[config.mk]
export PLATFORM = ihp-sg13g2
export DESIGN_NAME = mem_stage
export DESIGN_NICKNAME = d
export VERILOG_FILES = /design/src/rtl/mem_stage.sv
export SDC_FILE = /design/constraint.sdc
export NUM_CORES = 1
export LEC_CHECK = 0
export BUFFER_PORTS_ARGS = -buffer_cell sg13g2_buf_2
export CORE_MARGIN = 17
export CORE_UTILIZATION = 40
export CTS_CLUSTER_DIAMETER = 150
export DETAILED_ROUTE_END_ITERATION = 8
export PLACE_DENSITY = 0.74
export REMOVE_ABC_BUFFERS = 1
export SETUP_SLACK_MARGIN = 0.05
export SLEW_MARGIN = 40
export SYNTH_ARGS = -nofsm -noshare
export SYNTH_HDL_FRONTEND = slang
export SYNTH_SLANG_ARGS = --single-unit
export TNS_END_PERCENT = 5
[constraint.sdc]
create_clock -name clk -period 1.2 [get_ports clk]
set_input_delay 0.06 -clock clk [delete_from_list [all_inputs] [get_ports clk]]
set_output_delay 0.06 -clock clk [all_outputs]
set_load 0.01 [all_outputs]
[src/rtl/mem_stage.sv]
// Memory stage: issues data-memory requests for loads/stores, extracts and
// extends load data, stalls the front of the pipe while an access is open,
// and registers the MEM/WB result.
module mem_stage (
  input  logic        clk,
  input  logic        rst,
  input  logic        i_valid,
  input  logic [1:0]  i_rd_dest_select,
  input  logic [2:0]  i_store_sel,
  input  logic [2:0]  i_load_sel,
  input  logic        i_dmem_ren,
  input  logic        i_dmem_wen,
  input  logic [31:0] i_alu_result,
  input  logic [31:0] i_immediate,
  input  logic [31:0] i_pc_plus_4,
  input  logic [31:0] i_rs2_data,
  input  logic [4:0]  i_rd_waddr,
  input  logic        i_rd_wen,
  output logic        o_stall,
  output logic        o_dmem_req,
  output logic        o_dmem_wen,
  output logic [31:0] o_dmem_addr,
  output logic [3:0]  o_dmem_mask,
  output logic [31:0] o_dmem_wdata,
  input  logic        i_dmem_ready,
  input  logic        i_dmem_rvalid,
  input  logic [31:0] i_dmem_rdata,
  output logic        o_wb_valid,
  output logic        o_wb_rd_wen,
  output logic        o_wb_trap,
  output logic [4:0]  o_wb_rd_waddr,
  output logic [31:0] o_wb_data
);

  localparam int unsigned XLEN  = 32;
  localparam int unsigned MASKW = 4;
  localparam int unsigned RADRW = 5;

  typedef enum logic [0:0] {S_IDLE = 1'b0, S_RESP = 1'b1} state_e;
  typedef enum logic [1:0] {SZ_B = 2'd0, SZ_H = 2'd1, SZ_W = 2'd2} size_e;

  state_e state_q;

  logic [1:0]       off;
  logic             is_store;
  logic             is_mem;
  size_e            size;
  logic             load_unsigned;
  logic             misaligned;
  logic             trap_c;
  logic             memop_c;
  logic [MASKW-1:0] mask_c;
  logic [XLEN-1:0]  wdata_c;
  logic [7:0]       ld_byte;
  logic [15:0]      ld_half;
  logic [XLEN-1:0]  load_data_c;
  logic             req_c;
  logic             stall_c;

  logic             wb_valid_q,    wb_valid_d;
  logic             wb_rd_wen_q,   wb_rd_wen_d;
  logic             wb_trap_q,     wb_trap_d;
  logic [RADRW-1:0] wb_rd_waddr_q, wb_rd_waddr_d;
  logic [XLEN-1:0]  wb_data_q,     wb_data_d;

  // Access decode: size, alignment, byte mask, lane-replicated store data.
  always_comb begin
    off           = i_alu_result[1:0];
    is_store      = i_dmem_wen;
    is_mem        = i_dmem_ren | i_dmem_wen;
    size          = SZ_W;
    load_unsigned = 1'b0;
    if (is_store) begin
      case (i_store_sel)
        3'b000:  size = SZ_B;
        3'b001:  size = SZ_H;
        default: size = SZ_W;
      endcase
    end else begin
      case (i_load_sel)
        3'b000:  size = SZ_B;
        3'b001:  size = SZ_H;
        3'b100: begin size = SZ_B; load_unsigned = 1'b1; end
        3'b101: begin size = SZ_H; load_unsigned = 1'b1; end
        default: size = SZ_W;
      endcase
    end
    misaligned = ((size == SZ_H) && off[0]) || ((size == SZ_W) && (off != 2'b00));
    trap_c     = i_valid & is_mem & misaligned;
    memop_c    = i_valid & is_mem & ~misaligned;
    case (size)
      SZ_B: begin
        mask_c  = MASKW'(4'b0001 << off);
        wdata_c = {4{i_rs2_data[7:0]}};
      end
      SZ_H: begin
        mask_c  = off[1] ? 4'b1100 : 4'b0011;
        wdata_c = {2{i_rs2_data[15:0]}};
      end
      default: begin
        mask_c  = 4'b1111;
        wdata_c = i_rs2_data;
      end
    endcase
  end

  // Load lane extraction and sign/zero extension.
  always_comb begin
    ld_byte = i_dmem_rdata[{off, 3'b000} +: 8];
    ld_half = off[1] ? i_dmem_rdata[31:16] : i_dmem_rdata[15:0];
    case (size)
      SZ_B:    load_data_c = load_unsigned ? {24'd0, ld_byte} : {{24{ld_byte[7]}}, ld_byte};
      SZ_H:    load_data_c = load_unsigned ? {16'd0, ld_half} : {{16{ld_half[15]}}, ld_half};
      default: load_data_c = i_dmem_rdata;
    endcase
  end

  // Request drive and pipeline stall.
  always_comb begin
    req_c   = (state_q == S_IDLE) & memop_c;
    stall_c = ((state_q == S_IDLE) & memop_c & ~(is_store & i_dmem_ready)) |
              ((state_q == S_RESP) & ~i_dmem_rvalid);
    o_stall      = stall_c;
    o_dmem_req   = req_c;
    o_dmem_wen   = req_c & is_store;
    o_dmem_addr  = req_c ? {i_alu_result[31:2], 2'b00} : '0;
    o_dmem_mask  = req_c ? mask_c : '0;
    o_dmem_wdata = req_c ? wdata_c : '0;
  end

  // Access FSM: IDLE issues the request, RESP waits for load data.
  always_ff @(posedge clk) begin
    if (rst) begin
      state_q <= S_IDLE;
    end else begin
      case (state_q)
        S_IDLE:  if (memop_c && !is_store && i_dmem_ready) state_q <= S_RESP;
        S_RESP:  if (i_dmem_rvalid) state_q <= S_IDLE;
        default: state_q <= S_IDLE;
      endcase
    end
  end

  // Writeback next-state: retire current instruction or insert a bubble.
  always_comb begin
    wb_valid_d    = 1'b0;
    wb_rd_wen_d   = 1'b0;
    wb_trap_d     = 1'b0;
    wb_rd_waddr_d = wb_rd_waddr_q;
    wb_data_d     = wb_data_q;
    if (!stall_c) begin
      wb_valid_d    = i_valid;
      wb_trap_d     = trap_c;
      wb_rd_wen_d   = i_valid & i_rd_wen & ~trap_c & ~(is_store & is_mem);
      wb_rd_waddr_d = i_rd_waddr;
      case (i_rd_dest_select)
        2'b00:   wb_data_d = i_alu_result;
        2'b01:   wb_data_d = load_data_c;
        2'b10:   wb_data_d = i_pc_plus_4;
        default: wb_data_d = i_immediate;
      endcase
    end
  end

  // MEM/WB register.
  always_ff @(posedge clk) begin
    if (rst) begin
      wb_valid_q    <= 1'b0;
      wb_rd_wen_q   <= 1'b0;
      wb_trap_q     <= 1'b0;
      wb_rd_waddr_q <= '0;
      wb_data_q     <= '0;
    end else begin
      wb_valid_q    <= wb_valid_d;
      wb_rd_wen_q   <= wb_rd_wen_d;
      wb_trap_q     <= wb_trap_d;
      wb_rd_waddr_q <= wb_rd_waddr_d;
      wb_data_q     <= wb_data_d;
    end
  end

  assign o_wb_valid    = wb_valid_q;
  assign o_wb_rd_wen   = wb_rd_wen_q;
  assign o_wb_trap     = wb_trap_q;
  assign o_wb_rd_waddr = wb_rd_waddr_q;
  assign o_wb_data     = wb_data_q;

endmodule
---- After elaboration in Yosys (flattened, before gate mapping) ----
Index checks and enable logic that the tools add are counted.
operators by class
  eq/ne operators ......................... 8
  shift operators ......................... 2
  mux-type cells .......................... 19
  bitwise operators ....................... 20
  reduce and logical (&&, ||, !) cells .... 15
operator list
  operator                                                                number
  32-bit 2-to-1 mux                                                       4
  32-bit one-hot mux with 2 select lines                                  2
  32-bit one-hot mux with 3 select lines                                  1
  32-bit by 6-bit indexed part select with 8-bit output                   1
  16-bit 2-to-1 mux                                                       1
  1-bit AND                                                               12
  4-bit 2-to-1 mux                                                        2
  2-bit one-hot mux with 2 select lines                                   2
  4-bit one-hot mux with 2 select lines                                   1
  2-bit OR reduction                                                      4
  3-bit by 1-bit equality test with 1-bit output (second input constant)  2
  3-bit equality test (second input constant)                             2
  3-bit zero test                                                         2
  1-bit inverter                                                          6
  2-bit by 1-bit equality test with 1-bit output (second input constant)  2
  2-bit equality test (second input constant)                             2
  1-bit logical AND                                                       4
  2-bit zero test                                                         2
  1-bit 2-to-1 mux                                                        4
  1-bit by 2-bit << shifter with 4-bit output (first input constant)      1
  2-bit 2-to-1 mux                                                        1
  1-bit OR                                                                2
  1-bit one-hot mux with 2 select lines                                   1
  2-bit nonzero test                                                      1
  2 further kinds                                                         2
word-level totals
  register bits ........................... 41
  input port bits ......................... 181

---- Logic depth before layout (Yosys ltp) ----
Gate-level depths: netlist of run 1.
  depth in word-level cells ............... 13
  gate-level depth with buffers ........... 9
  gate-level depth less buffers ........... 7

---- Worst setup path after synthesis of run 1 ----
No wires, ideal clock.
  path type ............................... flip-flop to flip-flop
  from .................................... reg state_q
  to ...................................... reg wb_data_q[16], in the netlist o_wb_data[16]
  arrival ................................. 1071 ps
  required time ........................... 1061 ps
  path slack .............................. -10 ps
  cell stages (with the launch flop) ...... 10
  buffers on the path ..................... 2
  cells stage by stage .................... dfrbpq_1 nor2b_1 nand2b_1 buf_4 nor4_2 nor3_2 inv_4 nor2_2 buf_4 a221oi_1
on the way
  word-level cells in the longest chain between the ends .. 4
  elaborated cells between the ends (all ways) .. 5
ends and longest elaborated chain
  item                    RTL line  text
  start, declared         42        state_e state_q;
  start signal, assigned  134       state_q <= S_IDLE;
  start signal, assigned  137       S_IDLE: if (memop_c && !is_store && i_dmem_ready) state_q <= S_RESP;
  start signal, assigned  138       S_RESP: if (i_dmem_rvalid) state_q <= S_IDLE;
  1-bit inverter          n/a
  1-bit AND (2 in a row)  121       stall_c = ((state_q == S_IDLE) & memop_c & ~(is_store & i_dmem_ready)) |
  1-bit OR *              121
  named net o_stall       19        output logic o_stall,
  end signal, assigned    178       wb_data_q <= wb_data_d;
  end, declared           64        logic [XLEN-1:0] wb_data_q, wb_data_d;
The timed path passes the listed nets; every way through them passes the cells marked *.
A chain may end at the register's enable or synchronous reset.

---- Final worst setup path of run 1 ----
  from .................................... reg state_q
  to ...................................... out o_dmem_wdata[7]
on the way
  word-level cells in the longest chain between the ends .. 3
ends and longest elaborated chain
  item               RTL line  text
  1-bit inverter     n/a
  1-bit AND          120       req_c = (state_q == S_IDLE) & memop_c;
  32-bit 2-to-1 mux  128       o_dmem_wdata = req_c ? wdata_c : '0;
  end, declared      24        output logic [31:0] o_dmem_wdata,
Every way passes these cells.

==> metrics list, run 1 <==
- Entering global routing, the biggest net connects 9 pins.
- The worst hold path belongs to the class input port to register.
- The congestion estimate from routability-driven global placement came to 0.628.
- Post-detailed-route count of antenna-violating nets: 0
* Non-Filler Cell Area, Final: 0.0113 mm²
- Share of Yosys cell area claimed by the top area cell type: 0.292
- The tree is rooted in a sg13g2_buf_4.
- Mapped Cells: 540
- The initialized floorplan defines 34 standard-cell rows.
- The total count of hold-check failures in the final report is 0.
* Wire length per cell: 29.4 µm
- Metal4 Wirelength: 2.01 mm
* Area growth from synthesis to layout: 64.4%
- Clk Latency, worst-skew pair: 0.24 ns
- Global-route wire length before repair: 40.5 mm
* H-tree depth: 3
- Number of antenna diodes: 0
- Wires add up to 28.2 mm.
- The max-slew violation count is 0.
- After detailed routing, the number of vias per cell comes to 5.93.
- CTS sink cnt: 41
* Number of max-fanout violations in the final report: 0
* Setup repair after global routing missed its margin: yes
* Most area-hungry cell type in the Yosys netlist: sg13g2_dfrbpq_1
* Flip-flop and latch count after synthesis: 41
- For the pin with the worst max-slew slack, the measured transition is 0.251 ns.
- Gr ovfl total: 0
- The flow ran to the end, but the final reports show violations.
- Cell leakage power: 0.430 µW
- Fillcell total: 875
* Post-synthesis sequential area ratio: 0.292
- Synthesis instantiated 30 different standard cells from the library.
- Detailed routing placed a total of 12.2 mm of wire on Metal3.
- The detailed router finished its first iteration with 484 violations.
- In the post-synthesis netlist, the biggest area contributors are sg13g2_dfrbpq_1 (29%), sg13g2_a21oi_1 (10%), sg13g2_nand2_1 (8.9%).
- Total vias in the final route: 5,687
* Die height: 165 µm
- Critical path class: register to output port
* Worst clock skew: 0.00968 ns
* Area used by multi-input combinational logic: 0.00449 mm²
- The longest clock path from root to sink contains 2 buffers.
- Dividing the final minimum period by the clock period gives 1.05.
* Io pins: 292
* Highest achievable clock rate: 794 MHz
- Critical path peak fanout: 8
- TritonCTS built the clock tree.
* Slew Limit Headroom: 0.900
- Count of warnings emitted by yosys: 1
- In this run the cell area measured after placement is 0.0103 mm².
* Post-route minimum period: 1.26 ns
- Data on the critical path is required at its endpoint by 1.14 ns.
- Clock buffer count from CTS: 9
- Number of tap cells added at floorplan: 0
- Total area of sequential cells: 0.00201 mm²
- Startpoint class of the critical path: register
* Number of input and output port buffers inserted: 289
* Final count of negative-setup-slack endpoints: 55
- Fraction of layout cells with a size suffix above 1: 0.416
- Across the run, the number of max-cap violations was 0.
- For this run, the post-layout net count is 1,135.
- Critical path capture point type: output port
* Horiz. Die Dim: 165 µm
- The initial antenna violation count was 0.
- Summing every instance area after synthesis gives 0.00689 mm².
- Minimum hold slack: 0.0375 ns
- After clock tree synthesis, the clock-pin slew on the worst setup and hold paths is 0.05 ns.
- Number of optimization iterations in the first detailed-route pass: 5
* Vias in the first global route: 5,695
* Violated checks: negative setup slack
* Worst Slack Setup Final: -0.0597 ns
* Number of DRC violations after detailed routing: 0
- Die area: 0.0273 mm²
- Worst setup slack after placement: -0.141 ns
* Worst endpoint data arrival time: 1.20 ns
* Aggregate global-route resource usage: 0.132
- After detailed routing, the wire length on Metal2 is 14.0 mm.
* Core box area: 0.0168 mm²
- Initial Util: 0.410
- Cell area power density: 358 mW/mm²
* Post-Synthesis Mean Instance Area: 12.8 µm²
- Peak supply drop: 5560 µV
* Dpl hpwl: 23.4 mm
flip-flops by register name, summed over array words and instances (netlist names):
signal	count
o_wb_rd_waddr	5
o_wb_trap	1
o_wb_rd_wen	1
o_wb_valid	1
o_wb_data	32
state_q	1
synthesized netlist by cell type:
cell type and number:
sg13g2_nor3_2 2, sg13g2_nor2_1 6, sg13g2_buf_4 8, sg13g2_nand2b_1 10
sg13g2_o21ai_1 46, sg13g2_nand2_2 1, sg13g2_tiehi 1, sg13g2_nor3_1 22
sg13g2_inv_1 5, sg13g2_a21o_1 3, sg13g2_buf_2 8, sg13g2_nor4_2 3
sg13g2_mux2_1 23, sg13g2_and2_1 47, sg13g2_a21oi_1 76, sg13g2_buf_1 41
sg13g2_nor2_2 3, sg13g2_nand2_1 84, sg13g2_tielo 1, sg13g2_dfrbpq_1 41
sg13g2_nor4_1 1, sg13g2_nand3_1 15, sg13g2_a221oi_1 33, sg13g2_inv_2 2
sg13g2_nand4_1 8, sg13g2_inv_4 1, sg13g2_mux4_1 1, sg13g2_a22oi_1 26
sg13g2_nor2b_1 19, sg13g2_xnor2_1 3
where the power goes:
group	internal [µW]	switching, µW	total [µW]
Sequential	2000	47.7	2040
Clock	293	329	622
Combinational	696	694	1390
Total	2990	1070	4060
worst max-delay path: stages, from the launching register on:
cell,delay [ns]
sg13g2_dfrbpq_1,0.18
sg13g2_nor2b_1,0.06
sg13g2_nand2b_1,0.08
sg13g2_buf_2,0.09
sg13g2_nand2b_2,0.13
sg13g2_inv_4,0.07
sg13g2_buf_16,0.10
sg13g2_buf_1,0.08
sg13g2_and2_1,0.09
sg13g2_buf_2,0.08
layout by cell type, fill, tap and decap left out, types with 22 or more instances in the layout:
cell,n
sg13g2_nand2_1,84
sg13g2_a221oi_1,33
sg13g2_o21ai_1,46
sg13g2_buf_2,312
sg13g2_a22oi_1,26
sg13g2_and2_1,46
sg13g2_buf_8,22
sg13g2_a21oi_2,26
sg13g2_dfrbpq_1,41
sg13g2_mux2_1,23
sg13g2_tiehi,41
sg13g2_a21oi_1,50
sg13g2_buf_1,64
layout make-up:
| cell class | count | share of cell area |
|---|---|---|
| Sequential cell | 41 | 0.177 |
| Clock inverter | 7 | 0.00337 |
| Tie cell | 43 | 0.0276 |
| Clock buffer | 9 | 0.0115 |
| Inverter | 8 | 0.00497 |
| Multi-Input combinational cell | 432 | 0.396 |
| Timing Repair Buffer | 419 | 0.379 |
path summary, 6_finish.rpt:
kind	slack, ns	end	startpoint	cells after the start
max	-0.06	o_dmem_wdata[7]	state_q	9
max reg2reg	-0.06	o_wb_data[5]	state_q	9
min reg2reg	0.31	o_wb_rd_waddr[0]	o_wb_rd_waddr[0]	2
min	0.04	o_wb_rd_wen	i_dmem_ren	4
through the flow:
step	TNS (ns)	utilization	instances	total power (µW)
4_1_cts	-2.99	0.653	950	3970
5_1_grt	-11.55	0.675	959	4240
6_report	-1.79	0.675	959	4060
3_3_place_gp	-1.69	0.616	926	3240
2_1_floorplan	-48.14	-	524	2560
3_5_place_dp	-4.87	0.616	926	3270
metal layers:
metal | global-route usage | part of all wire | up-vias
Metal5 | 0 | 0 | -
Metal4 | 0.00694 | 0.071 | 0
Metal3 | 0.207 | 0.43 | 307
Metal2 | 0.331 | 0.50 | 2621
Metal1 | - | - | 2759
cell families after synthesis:
family	count (synthesis)	share of synthesized area
other cells	2	0.00211
xor+xnor	3	0.00633
mux	24	0.0661
compound gates	184	0.277
simple gates	221	0.279
flops	41	0.292
buf+inv	65	0.0783
timing repair:
item / in CTS / in global routing
gates resized for setup: 58 / 34
hold endpoints to repair: 5 / 6
endpoints found under the setup margin: 104 / 106
pin swaps: 21 / 22
setup buffers: 3 / 7
hold buffers: 5 / 2
Note: power is estimated with default switching activity, not from simulation.
==> run 2: changes to the inputs <==
- CORE_MARGIN: 17 -> unset
==> metrics list, run 2 (synthesis gave the netlist of run 1 again) <==
* Final setup TNS: -2.64 ns (-0.847 ns)
* Number of tap cells added at floorplan: 0 (unchanged)
- CP top delay family: buffers and inverters
* Number of buffers between clock root and the deepest sink: 2 (unchanged)
* Slew Limit Headroom: 0.906 (+0.00611)
* Highest achievable clock rate: 786 MHz (-0.98%)
- Number of max-fanout violations in the final report: 0 (unchanged)
* Worst endpoint data arrival time: 1.21 ns (about the same)
- Initial Util: 0.410 (unchanged)
- The residual DRC count is 0 (unchanged).
- Final count of negative-setup-slack endpoints: 81 (+47%)
* Worst path bufs/invs: 5 (unchanged)
- The initial antenna violation count is 0 (unchanged).
- The area growth from synthesis to layout is 61.3%.
* Number of DRC markers after the initial detailed-route iteration: 343 (-29%)
- The die span in x is 166 µm (+0.61%).
- The via count normalized by instance count is 5.83 (-1.7%).
* Total vias in the final route: 5,501 (-3.3%)
- The final-layout worst hold slack is 0.0126 ns (-0.0249 ns).
* Status: finished, violations left
- TritonCTS built the clock tree.
* Worst clock skew: 0.00705 ns (-0.00264 ns)
- Required time of the critical path: 1.14 ns (about the same)
* Cell leakage power: 0.434 µW (+0.94%)
* Total of max-cap violations: 0 (unchanged)
- The total die area was 0.0276 mm² (+1.2%).
* Violated checks: negative setup slack
* Clock buffer count from CTS: 9 (unchanged)
* Die height: 166 µm (+0.61%)
- Utilization of the core after routing: 0.662 (-0.0128)
* Worst setup slack after placement: -0.123 ns (+0.0173 ns)
- CP most frequent cell: sg13g2_buf_2
- By startpoint and endpoint, the worst setup path is classified as register to output port.
* Clk Latency, worst-skew pair: 0.23 ns (about the same)
* Final-stage net count: 1,120 (-1.3%)
- Number of input and output port buffers inserted: 289 (unchanged)
- The placeable core area came to 0.0168 mm² (unchanged).
- The number of rows in the core area is 34 (unchanged).
* Aggregate global-route resource usage: 0.126 (-0.00636)
- The placer congestion estimate came to 0.631 (+0.49%).
- CTS placed an instance of sg13g2_buf_4 at the clock tree root.
- Leaving out fill and tap cells, the most frequent cell in the layout is sg13g2_buf_2.
- Startpoint class of the critical path: register
* Critical path capture point type: output port
- Cell Chain, Critical Path: nor2b_1, nand2b_1, buf_2, nand2b_2, inv_4, buf_2, buf_8, and2_1, buf_2
- Number of antenna diodes: 0 (unchanged)
* Number of pins with negative max-slew slack in the final report: 0 (unchanged)
- The placed wire-length estimate is 23.3 mm (-0.52%).
* Cell area power density: 363 mW/mm² (+1.2%)
- Wire length after detailed routing: 27.6 mm (-2.2%)
- Pin count of the biggest net entering global routing: 9 (unchanged)
* Final number of hold-violating endpoints: 0 (unchanged)
* Wire length per cell: 29.2 µm (-0.70%)
- The post-detailed-route count of antenna-violating nets came to 0 (unchanged).
- Worst path slowest cell: sg13g2_dfrbpq_1
* Worst Slack Setup Final: -0.0722 ns (-0.0125 ns)
- Register clock-pin slew on the reported worst setup and hold paths: 0.04 ns (about the same)
* Flip-flop count of the largest register after layout: 32 (unchanged)
- Worst-margin pin slew: 0.236 ns (-0.0153 ns)
* Peak supply drop: 3840 µV (-31%)
- Number of optimization iterations in the first detailed-route pass: 4 (-1)
* Fraction of layout cells with a size suffix above 1: 0.422 (+0.00555)
* Post-route clock period utilization: 1.06 (+0.0104)
- The wire length of the first global-routing pass came to 39.5 mm (-2.4%).
- Setup repair after global routing missed its margin: yes
- The via count of the first global-routing pass is 5,486 (-3.7%).
- Commonest non-fill, non-tap cells in the layout: sg13g2_buf_2 (321), sg13g2_nand2_1 (84), sg13g2_a21oi_1 (53), sg13g2_buf_1 (47)
* Worst hold-check path type: input port to register
- Gr ovfl total: 0 (unchanged)
* Post-route minimum period: 1.27 ns (+0.0125 ns)
- The peak per-stage delay on the critical path is 0.18 ns (about the same).
- The maximum level of the CTS H-tree is 3 (unchanged).
* Io pins: 292 (unchanged)
* Critical path peak fanout: 5 (-3)
- CTS sink cnt: 41 (unchanged)
==> run 2: cell type report <==
class	count	area, µm²
clock buffer	9	131
clock inverter	7	38.1
fill	906	5680
inverter	8	56.2
multi-input combinational	432	4470
sequential	41	2010
tie	43	312
timing repair buffer	404	4090
==> run 2: routing by layer <==
layer,GRT usage,vias up,wire [µm]
Metal5,0,-,0
Metal4,0.00573,0,1270
Metal3,0.205,218,12400
Metal2,0.305,2553,13900
Metal1,-,2730,-
==> run 2: final timing paths <==
path	cells past startpoint	startpoint	slack, ns	to
setup / recovery	9	state_q	-0.07	o_dmem_wdata[4]
hold / removal	3	i_valid	0.01	o_wb_trap
setup reg to reg	10	state_q	-0.06	o_wb_data[29]
hold reg to reg	2	o_wb_rd_waddr[3]	0.31	o_wb_rd_waddr[3]
==> run 2: stage by stage <==
step	total power [µW]	cells	instance area, µm²
2_1_floorplan	2560	524	6700
3_3_place_gp	3260	916	10400
3_5_place_dp	3290	916	10400
4_1_cts	3950	942	10800
5_1_grt	4200	944	11100
6_report	4030	944	11100
==> run 2: worst register-to-register path: cells and delay by family (launching register included) <==
| family | cells | stage delay [ns] |
|---|---|---|
| compound gates | 2 | 0.17 |
| simple gates | 4 | 0.31 |
| flops | 1 | 0.19 |
| buf+inv | 4 | 0.47 |
==> run 2: timing repair <==
| item | 4_1_cts | 5_1_grt |
|---|---|---|
| gates cloned | 0 | 0 |
| pin swaps | 11 | 9 |
| gates resized for setup | 17 | 40 |
| setup buffers | 4 | 1 |
| hold buffers | 6 | 1 |
| endpoints found under the hold margin | 7 | 1 |
| endpoints found under the setup margin | 91 | 108 |
==> run 2: power breakdown <==
group	total [µW]	switching, µW	internal [µW]
logic	1350	674	672
clock network	639	345	293
registers	2040	46.5	2000
